[config.mk]
export PLATFORM = ihp-sg13g2
export DESIGN_NAME = jtdsp16_xaau_stack_flat
export DESIGN_NICKNAME = d
export VERILOG_FILES = /design/src/rtl/jtdsp16_pkg.sv /design/src/rtl/jtdsp16_xaau_stack_if.sv /design/src/rtl/jtdsp16_rstack.sv /design/src/rtl/jtdsp16_xaau_stack.sv /design/src/flat_wrapper.sv
export SDC_FILE = /design/constraint.sdc
export NUM_CORES = 1
export LEC_CHECK = 0
export ABC_AREA = 1
export BUFFER_PORTS_ARGS = -buffer_cell sg13g2_buf_2
export CAP_MARGIN = 20
export CORE_MARGIN = 22
export CORE_UTILIZATION = 35
export DETAILED_ROUTE_END_ITERATION = 7
export GPL_ROUTABILITY_DRIVEN = 0
export GPL_TIMING_DRIVEN = 0
export SLEW_MARGIN = 20
export SYNTH_ARGS = -nofsm -noshare
export SYNTH_HDL_FRONTEND = slang
export SYNTH_HIERARCHICAL = 1
export SYNTH_SLANG_ARGS = --single-unit
[constraint.sdc]
create_clock -name clk -period 4.71 [get_ports clk]
set_input_delay 0.471 -clock clk [delete_from_list [all_inputs] [get_ports clk]]
set_output_delay 0.471 -clock clk [all_outputs]
set_load 0.01 [all_outputs]
[src/rtl/jtdsp16_pkg.sv]
// Shared encodings for the XAAU program sequencer: register-load selects,
// interrupt vectors and hardware-loop states.
package jtdsp16_pkg;

  typedef enum logic [1:0] {
    LD_PT  = 2'd0,
    LD_TOP = 2'd1,
    LD_PI  = 2'd2,
    LD_I   = 2'd3
  } ld_sel_e;

  localparam int IRQ_VEC_EXT = 0;
  localparam int IRQ_VEC_SW  = 1;

  typedef enum logic {
    LOOP_IDLE = 1'b0,
    LOOP_RUN  = 1'b1
  } loop_st_e;

endpackage

[src/rtl/jtdsp16_xaau_stack_if.sv]
// Control/status bundle of the XAAU sequencer; loop signals exist only
// when JTDSP16_XAAU_LOOP_EN is defined.
interface jtdsp16_xaau_stack_if #(
  parameter int AW     = 16,
  parameter int JW     = 12,
  parameter int SDEPTH = 4
);
  localparam int LW = $clog2(SDEPTH) + 1;

  logic          cen;
  logic          goto_ja, call_ja, goto_pt, call_pt;
  logic          ret, iret, icall, ext_irq, pc_halt;
  logic [JW-1:0] j_field;
  logic          ld_en;
  logic [1:0]    ld_sel;
  logic [AW-1:0] ld_data;
  logic          pt_inc;
  logic [AW-1:0] rom_addr;
  logic [AW-1:0] pt_out;
  logic          in_irq;
  logic [LW-1:0] stk_level;
  logic          stk_ovf, stk_unf;
`ifdef JTDSP16_XAAU_LOOP_EN
  logic          do_ld;
  logic [6:0]    do_cnt;
  logic [3:0]    do_len;
  logic          loop_act;
`endif

  modport master (
    output cen, goto_ja, call_ja, goto_pt, call_pt, ret, iret, icall, ext_irq,
           pc_halt, j_field, ld_en, ld_sel, ld_data, pt_inc,
    input  rom_addr, pt_out, in_irq, stk_level, stk_ovf, stk_unf
`ifdef JTDSP16_XAAU_LOOP_EN
    , output do_ld, do_cnt, do_len, input loop_act
`endif
  );

  modport slave (
    input  cen, goto_ja, call_ja, goto_pt, call_pt, ret, iret, icall, ext_irq,
           pc_halt, j_field, ld_en, ld_sel, ld_data, pt_inc,
    output rom_addr, pt_out, in_irq, stk_level, stk_ovf, stk_unf
`ifdef JTDSP16_XAAU_LOOP_EN
    , input do_ld, do_cnt, do_len, output loop_act
`endif
  );

endinterface

[src/rtl/jtdsp16_rstack.sv]
// Return-address stack: entry 0 is the top; a push when full drops the oldest
// entry. Overflow/underflow flags are sticky until reset.
module jtdsp16_rstack #(
  parameter int AW     = 16,
  parameter int SDEPTH = 4,
  parameter int LW     = $clog2(SDEPTH) + 1
) (
  input  logic          rst,
  input  logic          clk,
  input  logic          cen,
  input  logic          push,
  input  logic          pop,
  input  logic          wr_top,
  input  logic [AW-1:0] din,
  output logic [AW-1:0] top,
  output logic [LW-1:0] level,
  output logic          ovf,
  output logic          unf
);

  logic [AW-1:0] mem [SDEPTH];
  logic          full, empty;

  assign full  = (level == LW'(SDEPTH));
  assign empty = (level == '0);
  assign top   = mem[0];

  always_ff @(posedge clk or posedge rst) begin
    if (rst) begin
      for (int k = 0; k < SDEPTH; k++) mem[k] <= '0;
      level <= '0;
      ovf   <= 1'b0;
      unf   <= 1'b0;
    end else if (cen) begin
      // Writing the top of an empty stack creates the entry.
      if (push || (wr_top && empty)) begin
        mem[0] <= din;
        for (int k = 1; k < SDEPTH; k++) mem[k] <= mem[k-1];
        if (full) ovf   <= 1'b1;
        else      level <= level + LW'(1);
      end else if (pop) begin
        if (empty) begin
          unf <= 1'b1;
        end else begin
          for (int k = 0; k < SDEPTH - 1; k++) mem[k] <= mem[k+1];
          mem[SDEPTH-1] <= '0;
          level         <= level - LW'(1);
        end
      end else if (wr_top) begin
        mem[0] <= din;
      end
    end
  end

endmodule

[src/rtl/jtdsp16_xaau_stack.sv]
// XAAU program counter, pt/pi/i registers, interrupts and return stack.
// Optional hardware loop compiled in with JTDSP16_XAAU_LOOP_EN.
module jtdsp16_xaau_stack
  import jtdsp16_pkg::*;
#(
  parameter int AW     = 16,
  parameter int JW     = 12,
  parameter int SDEPTH = 4
) (
  input  logic rst,
  input  logic clk,
  jtdsp16_xaau_stack_if.slave bus
);

  localparam int LW = $clog2(SDEPTH) + 1;

  logic [AW-1:0] pc, pc_nxt, pc_inc, pt, pi, stk_top;
  logic [JW-1:0] i_reg;
  logic          in_irq;
  logic          irq_take, any_ja, any_pt, seq;
  logic          push, pop, wr_top;
  logic [LW-1:0] level;
  logic          loop_jmp;
  logic [AW-1:0] loop_pc;

  assign pc_inc   = pc + AW'(1);
  assign irq_take = !in_irq && (bus.ext_irq || bus.icall);
  assign any_ja   = bus.goto_ja || bus.call_ja;
  assign any_pt   = bus.goto_pt || bus.call_pt;
  assign seq      = !(irq_take || any_ja || any_pt || bus.ret || bus.iret || bus.pc_halt);

  // A call pushes only when it is the branch that actually wins.
  assign push   = bus.cen && !irq_take && (any_ja ? bus.call_ja : bus.call_pt);
  assign pop    = bus.cen && !irq_take && !any_ja && !any_pt && bus.ret;
  assign wr_top = bus.cen && bus.ld_en && (bus.ld_sel == LD_TOP) && !push;

  always_comb begin
    pc_nxt = pc_inc;
    if (irq_take)
      pc_nxt = bus.ext_irq ? AW'(IRQ_VEC_EXT) : AW'(IRQ_VEC_SW);
    else if (any_ja)
      pc_nxt = {pc[AW-1:JW], bus.j_field};
    else if (any_pt)
      pc_nxt = pt;
    else if (bus.ret)
      pc_nxt = (level == '0) ? pc_inc : stk_top;
    else if (bus.iret)
      pc_nxt = pi;
    else if (bus.pc_halt)
      pc_nxt = pc;
    else if (loop_jmp)
      pc_nxt = loop_pc;
  end

  always_ff @(posedge clk or posedge rst) begin
    if (rst) begin
      pc     <= '0;
      pt     <= '0;
      pi     <= '0;
      i_reg  <= '0;
      in_irq <= 1'b0;
    end else if (bus.cen) begin
      pc <= pc_nxt;
      if (bus.ld_en && bus.ld_sel == LD_PT)
        pt <= bus.ld_data;
      else if (bus.pt_inc)
        pt <= pt + {{(AW-JW){i_reg[JW-1]}}, i_reg};
      if (bus.ld_en && bus.ld_sel == LD_PI)
        pi <= bus.ld_data;
      else if (irq_take)
        pi <= pc;
      if (bus.ld_en && bus.ld_sel == LD_I)
        i_reg <= bus.ld_data[JW-1:0];
      if (irq_take)
        in_irq <= 1'b1;
      else if (bus.iret)
        in_irq <= 1'b0;
    end
  end

`ifdef JTDSP16_XAAU_LOOP_EN
  loop_st_e      lp_st, lp_st_nxt;
  logic [AW-1:0] lp_start, lp_start_nxt, lp_end, lp_end_nxt;
  logic [6:0]    lp_cnt, lp_cnt_nxt;

  always_comb begin
    lp_st_nxt    = lp_st;
    lp_start_nxt = lp_start;
    lp_end_nxt   = lp_end;
    lp_cnt_nxt   = lp_cnt;
    loop_jmp     = 1'b0;
    // Only sequential flow closes the loop; branches and interrupts leave it alone.
    if (lp_st == LOOP_RUN && seq && pc == lp_end) begin
      if (lp_cnt > 7'd1) begin
        loop_jmp   = 1'b1;
        lp_cnt_nxt = lp_cnt - 7'd1;
      end else begin
        lp_st_nxt  = LOOP_IDLE;
      end
    end
    if (bus.do_ld && bus.do_cnt != '0 && bus.do_len != '0) begin
      lp_st_nxt    = LOOP_RUN;
      lp_start_nxt = pc_inc;
      lp_end_nxt   = pc + AW'(bus.do_len);
      lp_cnt_nxt   = bus.do_cnt;
    end
  end

  always_ff @(posedge clk or posedge rst) begin
    if (rst) begin
      lp_st    <= LOOP_IDLE;
      lp_start <= '0;
      lp_end   <= '0;
      lp_cnt   <= '0;
    end else if (bus.cen) begin
      lp_st    <= lp_st_nxt;
      lp_start <= lp_start_nxt;
      lp_end   <= lp_end_nxt;
      lp_cnt   <= lp_cnt_nxt;
    end
  end

  assign loop_pc      = lp_start;
  assign bus.loop_act = (lp_st == LOOP_RUN);
`else
  assign loop_jmp = 1'b0;
  assign loop_pc  = '0;
`endif

  jtdsp16_rstack #(.AW(AW), .SDEPTH(SDEPTH), .LW(LW)) u_rstack (
    .rst    (rst),
    .clk    (clk),
    .cen    (bus.cen),
    .push   (push),
    .pop    (pop),
    .wr_top (wr_top),
    .din    (push ? pc_inc : bus.ld_data),
    .top    (stk_top),
    .level  (level),
    .ovf    (bus.stk_ovf),
    .unf    (bus.stk_unf)
  );

  assign bus.rom_addr  = pc;
  assign bus.pt_out    = pt;
  assign bus.in_irq    = in_irq;
  assign bus.stk_level = level;

endmodule

[src/flat_wrapper.sv]
// flat-port wrapper written by rule: the top's interface ports become plain ports
module jtdsp16_xaau_stack_flat import jtdsp16_pkg::*;
#(
  parameter int AW     = 16,
  parameter int JW     = 12,
  parameter int SDEPTH = 4
)
  (rst, clk, bus_cen, bus_goto_ja, bus_call_ja, bus_goto_pt, bus_call_pt, bus_ret, bus_iret, bus_icall, bus_ext_irq, bus_pc_halt, bus_j_field, bus_ld_en, bus_ld_sel, bus_ld_data, bus_pt_inc, bus_rom_addr, bus_pt_out, bus_in_irq, bus_stk_level, bus_stk_ovf, bus_stk_unf);
  jtdsp16_xaau_stack_if #(.AW(AW), .JW(JW), .SDEPTH(SDEPTH)) bus_i ();
  input  logic rst;
  input  logic clk;
  input wire logic [$bits(bus_i.cen)-1:0] bus_cen;
  input wire logic [$bits(bus_i.goto_ja)-1:0] bus_goto_ja;
  input wire logic [$bits(bus_i.call_ja)-1:0] bus_call_ja;
  input wire logic [$bits(bus_i.goto_pt)-1:0] bus_goto_pt;
  input wire logic [$bits(bus_i.call_pt)-1:0] bus_call_pt;
  input wire logic [$bits(bus_i.ret)-1:0] bus_ret;
  input wire logic [$bits(bus_i.iret)-1:0] bus_iret;
  input wire logic [$bits(bus_i.icall)-1:0] bus_icall;
  input wire logic [$bits(bus_i.ext_irq)-1:0] bus_ext_irq;
  input wire logic [$bits(bus_i.pc_halt)-1:0] bus_pc_halt;
  input wire logic [$bits(bus_i.j_field)-1:0] bus_j_field;
  input wire logic [$bits(bus_i.ld_en)-1:0] bus_ld_en;
  input wire logic [$bits(bus_i.ld_sel)-1:0] bus_ld_sel;
  input wire logic [$bits(bus_i.ld_data)-1:0] bus_ld_data;
  input wire logic [$bits(bus_i.pt_inc)-1:0] bus_pt_inc;
  output wire logic [$bits(bus_i.rom_addr)-1:0] bus_rom_addr;
  output wire logic [$bits(bus_i.pt_out)-1:0] bus_pt_out;
  output wire logic [$bits(bus_i.in_irq)-1:0] bus_in_irq;
  output wire logic [$bits(bus_i.stk_level)-1:0] bus_stk_level;
  output wire logic [$bits(bus_i.stk_ovf)-1:0] bus_stk_ovf;
  output wire logic [$bits(bus_i.stk_unf)-1:0] bus_stk_unf;
  assign bus_i.cen = bus_cen;
  assign bus_i.goto_ja = bus_goto_ja;
  assign bus_i.call_ja = bus_call_ja;
  assign bus_i.goto_pt = bus_goto_pt;
  assign bus_i.call_pt = bus_call_pt;
  assign bus_i.ret = bus_ret;
  assign bus_i.iret = bus_iret;
  assign bus_i.icall = bus_icall;
  assign bus_i.ext_irq = bus_ext_irq;
  assign bus_i.pc_halt = bus_pc_halt;
  assign bus_i.j_field = bus_j_field;
  assign bus_i.ld_en = bus_ld_en;
  assign bus_i.ld_sel = bus_ld_sel;
  assign bus_i.ld_data = bus_ld_data;
  assign bus_i.pt_inc = bus_pt_inc;
  assign bus_rom_addr = bus_i.rom_addr;
  assign bus_pt_out = bus_i.pt_out;
  assign bus_in_irq = bus_i.in_irq;
  assign bus_stk_level = bus_i.stk_level;
  assign bus_stk_ovf = bus_i.stk_ovf;
  assign bus_stk_unf = bus_i.stk_unf;
  jtdsp16_xaau_stack #(.AW(AW), .JW(JW), .SDEPTH(SDEPTH)) u_core (.rst(rst), .clk(clk), .bus(bus_i));
endmodule
**Word level (Yosys, flattened, before mapping)**

Index checks and enable logic that the tools add are counted.

- Register bits after elaboration: 130
- Input bits: 44
- Output and inout port bits: 38
- Word-level logic and storage cells: 93

- $add $sub $neg: 4
- Eq/ne operators: 10
- Multiplexer cells: 25
- Bitwise logic cells: 1
- Reductions and logical operators: 40

Operator list:

| kind | count |
|---|---|
| $mux 16 | 14 |
| $mux 64 | 2 |
| $mux 48 | 1 |
| $add 16x1->16 const B | 1 |
| $add 16x16->16 | 1 |
| $logic_and 1x1->1 | 13 |
| $mux 3 | 4 |
| $reduce_and 3->1 | 4 |
| $reduce_and 2->1 | 5 |
| $reduce_and 4->1 | 2 |
| $reduce_bool 2->1 | 4 |
| $ne 6x3->1 const B | 1 |
| $logic_not 1->1 | 5 |
| $ne 5x3->1 const B | 1 |
| $eq 2x2->1 const B | 2 |
| $logic_or 1x1->1 | 4 |
| $mux 1 | 4 |
| $ne 2x1->1 const B | 2 |
| $add 3x1->3 const B | 1 |
| $eq 3x3->1 const B | 1 |
| $logic_not 3->1 | 1 |
| $ne 3x3->1 const B | 1 |
| $reduce_bool 3->1 | 1 |
| $sub 3x1->3 const B | 1 |
| 4 further kinds | 4 |

**Longest topological paths before layout**

Gate-level depths: netlist of the first run.

- Word-level depth: 11
- Gate-level depth with buffers: 20
- Mapped depth without buffers: 20

**Modules after synthesis**

Netlist of the first run, hierarchy kept.

Modules (own cells, without submodules):

| module | instances | cells an instance | area each (µm²) | seq. area each (µm²) |
|---|---|---|---|---|
| jtdsp16_xaau_stack | 1 | 675 | 8111.5 | 2988.3 |
| jtdsp16_rstack | 1 | 420 | 6283.3 | 3380.2 |

**Worst setup path before layout of the first run**

Ideal clock, no wire load.

- Path type: in2reg
- From: input bus_ext_irq
- To: register u_core.u_rstack.mem (netlist bit u_core/u_rstack/top[14])
- Library setup time: 130 ps
- Arrival time: 1892 ps
- Data required time: 4580 ps
- Path slack: 2688 ps
- Stages: 16
- Path buffers: 4
- Cell sequence: inv_1 a21oi_1 nor2_1 nand2_1 buf_1 inv_1 buf_1 nor4_1 nand3_1 nand2_2 nor2b_1 buf_2 buf_2 nand2_1 nand3_1 o21ai_1

- Word-level cells in the longest chain between the ends: 11
- Elaborated cells on any way between the ends: 19
- Classes of those cells: 1 x eq/ne; 4 x mux; 14 x reduce/logical

Ends and longest elaborated chain:

| what | RTL line | text |
|---|---|---|
| from (decl) | flat_wrapper.sv:20 | `input wire logic [$bits(bus_i.ext_irq)-1:0] bus_ext_irq;` |
| $logic_or 1x1->1 (*) | jtdsp16_xaau_stack.sv:27 | `assign irq_take = !in_irq && (bus.ext_irq \|\| bus.icall);` |
| $logic_and 1x1->1 (*) | jtdsp16_xaau_stack.sv:27 |  |
| $logic_not 1->1 (*) | jtdsp16_xaau_stack.sv:33 | `assign push = bus.cen && !irq_take && (any_ja ? bus.call_ja : bus.call_pt);` |
| $logic_and 1x1->1 (*) (2 in a row) | jtdsp16_xaau_stack.sv:33 |  |
| $logic_not 1->1 (*) | jtdsp16_xaau_stack.sv:35 | `assign wr_top = bus.cen && bus.ld_en && (bus.ld_sel == LD_TOP) && !push;` |
| $logic_and 1x1->1 (*) | jtdsp16_xaau_stack.sv:35 |  |
| via u_core.wr_top | jtdsp16_xaau_stack.sv:21 | `logic push, pop, wr_top;` |
| $logic_and 1x1->1 | jtdsp16_rstack.sv:36 | `if (push \|\| (wr_top && empty)) begin` |
| $logic_or 1x1->1 | jtdsp16_rstack.sv:36 |  |
| $ne 3x3->1 (no source line) or $reduce_bool 3->1 (tied branches) | n/a |  |
| $reduce_and 3->1 (no source line) | n/a |  |
| to (decl) | jtdsp16_rstack.sv:21 | `logic [AW-1:0] mem [SDEPTH];` |

Mark *: on every way through the listed nets, which the timed path passes. The rest lies on a longest branch. The select of a mux whose other input is x is not followed.
A chain may end at the register's enable or synchronous reset.

**Final worst setup path of the first run**

- From: input bus_ext_irq
- To: register u_core/u_rstack/mem[32] (netlist bit)

- Word-level cells in the longest chain between the ends: 11
- Elaborated cells on any way between the ends: 16
- Classes of those cells: 1 x eq/ne; 1 x mux; 14 x reduce/logical

Ends and longest elaborated chain:

| what | RTL line |
|---|---|
| $logic_or 1x1->1 (*) | jtdsp16_xaau_stack.sv:27 |
| $logic_and 1x1->1 (*) | jtdsp16_xaau_stack.sv:27 |
| $logic_not 1->1 (*) | jtdsp16_xaau_stack.sv:33 |
| $logic_and 1x1->1 (*) (2 in a row) | jtdsp16_xaau_stack.sv:33 |
| $logic_not 1->1 (*) | jtdsp16_xaau_stack.sv:35 |
| $logic_and 1x1->1 (*) | jtdsp16_xaau_stack.sv:35 |
| via u_core.wr_top | jtdsp16_xaau_stack.sv:21 |
| $logic_and 1x1->1 (*) | jtdsp16_rstack.sv:36 |
| $logic_or 1x1->1 (*) | jtdsp16_rstack.sv:36 |
| $ne 2x1->1 (no source line) or $reduce_bool 2->1 (tied branches) | n/a |
| $reduce_and 3->1 (no source line) | n/a |

Mark *: on every way through the listed nets, which the timed path passes. The rest lies on a longest branch.

==> results of run 1 <==
stage by stage:
step / hold WS [ps] / setup WS [ps] / power, mW / cells
after CTS: 250 / 1770 / 4.83 / 1300
after floorplan: 267 / 2690 / 2.99 / 1095
after global placement: 273 / 2040 / 3.33 / 1174
final: 271 / 1670 / 4.84 / 1300
after detailed placement: 281 / 1390 / 3.39 / 1249
after global routing: 254 / 1500 / 5.08 / 1300
power by group:
group          internal [mW]  total (mW)  switching [mW]
sequential              2.04        2.23           0.191
combinational          0.475        1.18           0.703
clock                   1.01        1.43           0.421
total                   3.52        4.84            1.32
worst max-delay path, stage by stage:
cell and delay [ps]:
buf_2 60, inv_1 50, a21oi_1 150, nor2_1 120, nand2_1 80, buf_1 120, buf_1 170, inv_1 230
buf_1 190, buf_1 240, nor4_1 120, nand3_1 70, nand2_2 90, o21ai_1 130, buf_4 160, buf_16 80
buf_1 230, buf_8 150, buf_1 200, nand2_1 100, o21ai_1 60
cell usage in the layout, fill, tap and decap left out:
cell	synthesis	final
nor2_2	7	7
nand2_2	10	10
nor4_1	1	1
buf_2	13	92
nor3_2	1	1
xor2_1	9	9
inv_4	1	1
nand2_1	235	235
nor2_1	36	36
a21o_1	4	4
nand3b_1	5	5
a22oi_1	18	18
nor3_1	6	6
nand3_1	47	47
buf_4	4	4
nor2b_1	6	6
buf_16	1	17
buf_1	54	129
and2_1	1	1
a21oi_1	78	78
inv_1	159	161
buf_8	5	38
o21ai_1	211	211
mux2_1	1	1
dfrbpq_1	130	130
nand4_1	1	1
xnor2_1	25	25
a21oi_2	1	1
nand2b_1	25	25
kinds of logic (layout without fill, tap and decap cells):
| logic type | count (synthesis) | after routing | share of synthesized area |
|---|---|---|---|
| AND/OR/NAND/NOR | 381 | 381 | 0.210 |
| AO/OA/AOI/OAI | 312 | 312 | 0.200 |
| buffers and inverters | 237 | 442 | 0.112 |
| flip-flops | 130 | 130 | 0.442 |
| XOR/XNOR | 34 | 34 | 0.0343 |
| multiplexers | 1 | 1 | 0.00126 |
cells in the mapped netlist:
cell	n
nor4_1	1
nand2b_1	25
nand2_2	10
nor3_1	6
buf_8	5
nor2_1	36
nand2_1	235
nor2_2	7
buf_16	1
mux2_1	1
a22oi_1	18
xor2_1	9
a21oi_2	1
dfrbpq_1	130
xnor2_1	25
nor2b_1	6
and2_1	1
a21o_1	4
a21oi_1	78
inv_1	159
nand3_1	47
buf_4	4
inv_4	1
nand3b_1	5
o21ai_1	211
nor3_2	1
buf_2	13
buf_1	54
nand4_1	1
final timing paths:
kind / start / to / slack (ps) / cells after the start
min: bus_ld_data[8] / u_core/i_reg[8] / 270 / 3
min reg2reg: u_core/u_rstack/ovf / u_core/u_rstack/ovf / 280 / 1
max in group asynchronous: rst / u_core/bus.rom_addr[12] / 3430 / 5
max: bus_ext_irq / u_core/u_rstack/mem[32] / 1670 / 21
min in group asynchronous: rst / u_core/u_rstack/mem[29] / 510 / 3
max reg2reg: u_core/bus.in_irq / u_core/u_rstack/mem[16] / 1690 / 18
per-layer routing:
metal | global-route usage | wire length (um) | vias up | share of wire
Metal3 | 0.158 | 19900 | 232 | 0.52
Metal2 | 0.176 | 17100 | 3700 | 0.44
Metal4 | 0.000499 | 1110 | 23 | 0.029
Metal5 | 0.00192 | 392 | - | 0.010
Metal1 | - | - | 4030 | -
final cells by class:
type / count / area share
Clock inverter: 2 / 0.000634
Timing Repair Buffer: 154 / 0.0734
Sequential cell: 130 / 0.371
Multi-Input combinational cell: 728 / 0.374
Buffer: 77 / 0.0426
Inverter: 160 / 0.0510
Clock buffer: 49 / 0.0876
==> impl_metrics.py, run 1 <==
metrics = {
    "hold_path": {
        "min_path_type": "in2reg",
    },
    "sta": {
        "clock_skew_ps": 11.9,
        "hold_violations": 0,
        "drv_slew": 0,
        "post-route-period-util": 0.645,
        "rsz0062_at_grt": "no",
        "timing.fmax_mhz": 329,
        "finalSetupTns_ps": 0,
        "relSlewSlack": 0.761,
        "setup_violations": 0,
        "tightest_slew_ps": 599,
        "fin_crit_ps": 3040,
        "drv_fanout": 1,
    },
    "floorplanning": {
        "core-area_sq_mm": 0.0406,
        "nWellTaps": 0,
        "start_util": 0.355,
        "dieArea_sq_mm": 0.0609,
        "die_x_um": 247,
        "die_y_um": 247,
        "std_cell_rows": 53,
        "io-pin-count": 82,
    },
    "route": {
        "drtIter0Drc": 460,
        "routed_wl_mm": 38.5,
        "ant_nets": 0,
        "firstDrtPassIters": 5,
        "wl_per_cell_um": 29.6,
        "drc": 0,
        "routed_via_density": 6.14,
        "num_vias": 7985,
    },
    "flow_run": {
        "maxCapViolations": 0,
    },
    "logic_synthesis": {
        "syn_inst": 1095,
        "syn_avg_cell_area_sq_um": 13.1,
        "netlist_top_cells_area": "dfrbpq_1 44%, o21ai_1 13%, nand2_1 12%",
        "synth_top_area_frac": 0.442,
        "synth_top_area_cell": "dfrbpq_1",
        "ys_seq_area_frac": 0.442,
        "synth_nets": 1139,
        "yosys_register_bits": 130,
        "ys_types": 29,
        "syn_area_sq_mm": 0.0144,
        "ys_warn_count": 5,
    },
    "clock_network": {
        "insertion_delay_ps": 370,
        "cts_root_buffer": "buf_8",
        "cts_max_level": 5,
        "cts_resized": 0,
        "cts_buffer_depth": 3,
        "postCtsHoldBufs": 0,
        "cts_sinks": 130,
        "cts_tree": "done",
        "clkTransAtPathRegs_ps": 30,
        "postCtsSetupBuffers": 0,
        "numCtsBuffers": 49,
    },
    "global_routing": {
        "grt_pass1_wl_mm": 58.1,
        "grt.total_usage": 0.0839,
        "gr-total-overflow": 0,
        "antenna_found_initial": 0,
        "grt_pass1_vias": 8180,
        "grt_max_degree": 17,
    },
    "critical_path": {
        "worstSetupStartpointType": "input pin",
        "path_max_fanout": 8,
        "endpoint_kind": "flop",
        "required_ps": 4940,
        "path_class": "in2reg",
        "cp.arrival_ps": 3270,
    },
    "finish": {
        "regMostFlops": "u_core/u_rstack/mem",
        "n_fill_cell": 2559,
        "syn_to_final_growth_pct": 19.3,
        "diodes": 0,
        "multi_input_area_sq_mm": 0.00642,
        "largest_reg_flops": 48,
        "drive_above_1_share": 0.132,
        "post-route-util": 0.423,
        "layout.area.seq_sq_mm": 0.00637,
        "fin_nets": 1344,
        "finalInstanceArea_sq_mm": 0.0172,
    },
    "place": {
        "hpwl_mm": 31.5,
        "place_area_sq_mm": 0.0157,
        "portBuffers": 79,
    },
    "pwr": {
        "p_per_area_mw_per_mm2": 282,
        "ir_drop_mv": 12.5,
        "p_leak_nw": 1550,
    },
    "status": {
        "outcome": "finished, violations left",
        "violations": "fanout limit",
    },
}
No activity file was read; power rests on OpenSTA's default activity.
==> inputs of run 2 (changes only) <==
Clock period 4.71 ns to 3.07 ns, I/O delays scaled along.
==> impl_metrics.py, run 2 (synthesis results as in run 1) <==
metrics = {
    "route": {
        "firstDrtPassIters": 4,
        "drtIter0Drc": 446,
        "dr_wl_metal3_mm": 20.0,
        "wl_metal4_mm": 1.11,
        "routed_via_density": 6.14,
        "metal2_length_mm": 17.1,
        "wl_per_cell_um": 29.6,
        "ant_nets": 0,
        "num_vias": 7983,
        "drc": 0,
        "routed_wl_mm": 38.5,
    },
    "floorplanning": {
        "std_cell_rows": 53,
        "core-area_sq_mm": 0.0406,
        "start_util": 0.355,
        "io-pin-count": 82,
        "nWellTaps": 0,
        "die_x_um": 247,
        "dieArea_sq_mm": 0.0609,
        "die_y_um": 247,
    },
    "sta": {
        "drv_fanout": 1,
        "tightest_slew_ps": 608,
        "setup_violations": 0,
        "relSlewSlack": 0.757,
        "hold_violations": 0,
        "clock_skew_ps": 12.0,
        "holdWs_ps": 107,
        "drv_slew": 0,
        "fin_crit_ps": 2840,
        "post-route-period-util": 0.924,
        "finalSetupTns_ps": 0,
        "timing.fmax_mhz": 353,
        "setup_slack_ps": 233,
        "rsz0062_at_grt": "no",
    },
    "critical_path": {
        "required_ps": 3300,
        "endpoint_kind": "flop",
        "path_max_fanout": 8,
        "max_stage_delay_ps": 210,
        "path_class": "reg2reg",
        "cp_common_cell": "buf_1",
        "cp_cell_sequence": "a21oi_1, nor2_1, nand2_1, buf_1, buf_1, inv_2, buf_1, buf_1, nor4_2, nand3_1, nand2_2, o21ai_1, buf_4, buf_16, buf_1, buf_8, buf_1, o21ai_1",
        "cp.arrival_ps": 3060,
        "cp_slowest_cell": "buf_1",
        "worstSetupStartpointType": "flop",
    },
    "global_routing": {
        "gr-total-overflow": 0,
        "grt.total_usage": 0.0839,
        "grt_pass1_wl_mm": 58.1,
        "antenna_found_initial": 0,
        "grt_pass1_vias": 8180,
        "grt_max_degree": 17,
    },
    "pwr": {
        "p_per_area_mw_per_mm2": 432,
        "ir_drop_mv": 19.2,
        "p_leak_nw": 1550,
    },
    "finish": {
        "drive_above_1_share": 0.133,
        "final_cell_mix": "235 x nand2_1, 211 x o21ai_1, 160 x inv_1",
        "n_fill_cell": 2558,
        "final_common_cell": "nand2_1",
        "regMostFlops": "u_core/u_rstack/mem",
        "syn_to_final_growth_pct": 19.4,
        "multi_input_area_sq_mm": 0.00643,
        "largest_reg_flops": 48,
        "post-route-util": 0.423,
        "diodes": 0,
        "fin_nets": 1344,
        "layout.area.seq_sq_mm": 0.00637,
        "finalInstanceArea_sq_mm": 0.0172,
    },
    "clock_network": {
        "cts_root_buffer": "buf_8",
        "cts_max_level": 5,
        "cts_buffer_depth": 3,
        "cts_sinks": 130,
        "cts_tree": "done",
        "clkTransAtPathRegs_ps": 30,
        "postCtsHoldBufs": 0,
        "postCtsSetupBuffers": 0,
        "numCtsBuffers": 49,
        "insertion_delay_ps": 370,
    },
    "place": {
        "hpwl_mm": 31.5,
        "pre_cts_slack_ps": -83.3,
        "portBuffers": 79,
        "place_area_sq_mm": 0.0157,
    },
    "flow_run": {
        "maxCapViolations": 0,
    },
    "status": {
        "violations": "fanout limit",
        "outcome": "finished, violations left",
    },
    "hold_path": {
        "min_path_type": "in2reg",
    },
}
[run 2: metal layers]
metal | track usage | vias up | part of all wire
Metal5 | 0.00192 | - | 0.0093
Metal1 | - | 4028 | -
Metal4 | 0.000499 | 25 | 0.029
Metal3 | 0.158 | 233 | 0.52
Metal2 | 0.176 | 3697 | 0.44
[run 2: per-stage QoR]
step	total power, mW	instances
4_1_cts	7.41	1300
2_1_floorplan	4.59	1095
6_report	7.43	1300
3_3_place_gp	5.12	1174
3_5_place_dp	5.21	1249
5_1_grt	7.79	1300
[run 2: timing repair]
action | CTS | global route
setup endpoints to repair | 0 | 28
endpoints found under the hold margin | 0 | 0
resized for setup | 0 | 2
[run 2: final timing paths]
path                                      from                 endpoint  slack [ps]  cells past startpoint
min in group asynchronous                  rst  u_core/u_rstack/mem[29]         350                      3
max reg2reg                  u_core/bus.in_irq  u_core/u_rstack/mem[16]         230                     18
max in group asynchronous                  rst  u_core/bus.rom_addr[12]        1950                      5
min                             bus_ld_data[8]          u_core/i_reg[8]         110                      3
max                          u_core/bus.in_irq  u_core/u_rstack/mem[16]         230                     18
min reg2reg                u_core/u_rstack/ovf      u_core/u_rstack/ovf         280                      1
[run 2: layout make-up]
cell class,instances,area share
Timing Repair Buffer,154,0.0734
Inverter,160,0.0511
Sequential cell,130,0.371
Clock inverter,2,0.000634
Buffer,77,0.0426
Multi-Input combinational cell,728,0.374
Clock buffer,49,0.0875
[run 2: power breakdown]
part | internal [mW] | total [mW] | switching [mW]
Combinational | 0.729 | 1.81 | 1.08
Sequential | 3.13 | 3.43 | 0.295
Clock | 1.54 | 2.19 | 0.645
Total | 5.40 | 7.43 | 2.02
[run 2: critical path, delay by kind of cell (launching register included)]
kind / cells / cell delay, ps
simple gates: 5 / 530
flops: 1 / 190
buf+inv: 10 / 1540
compound gates: 3 / 430
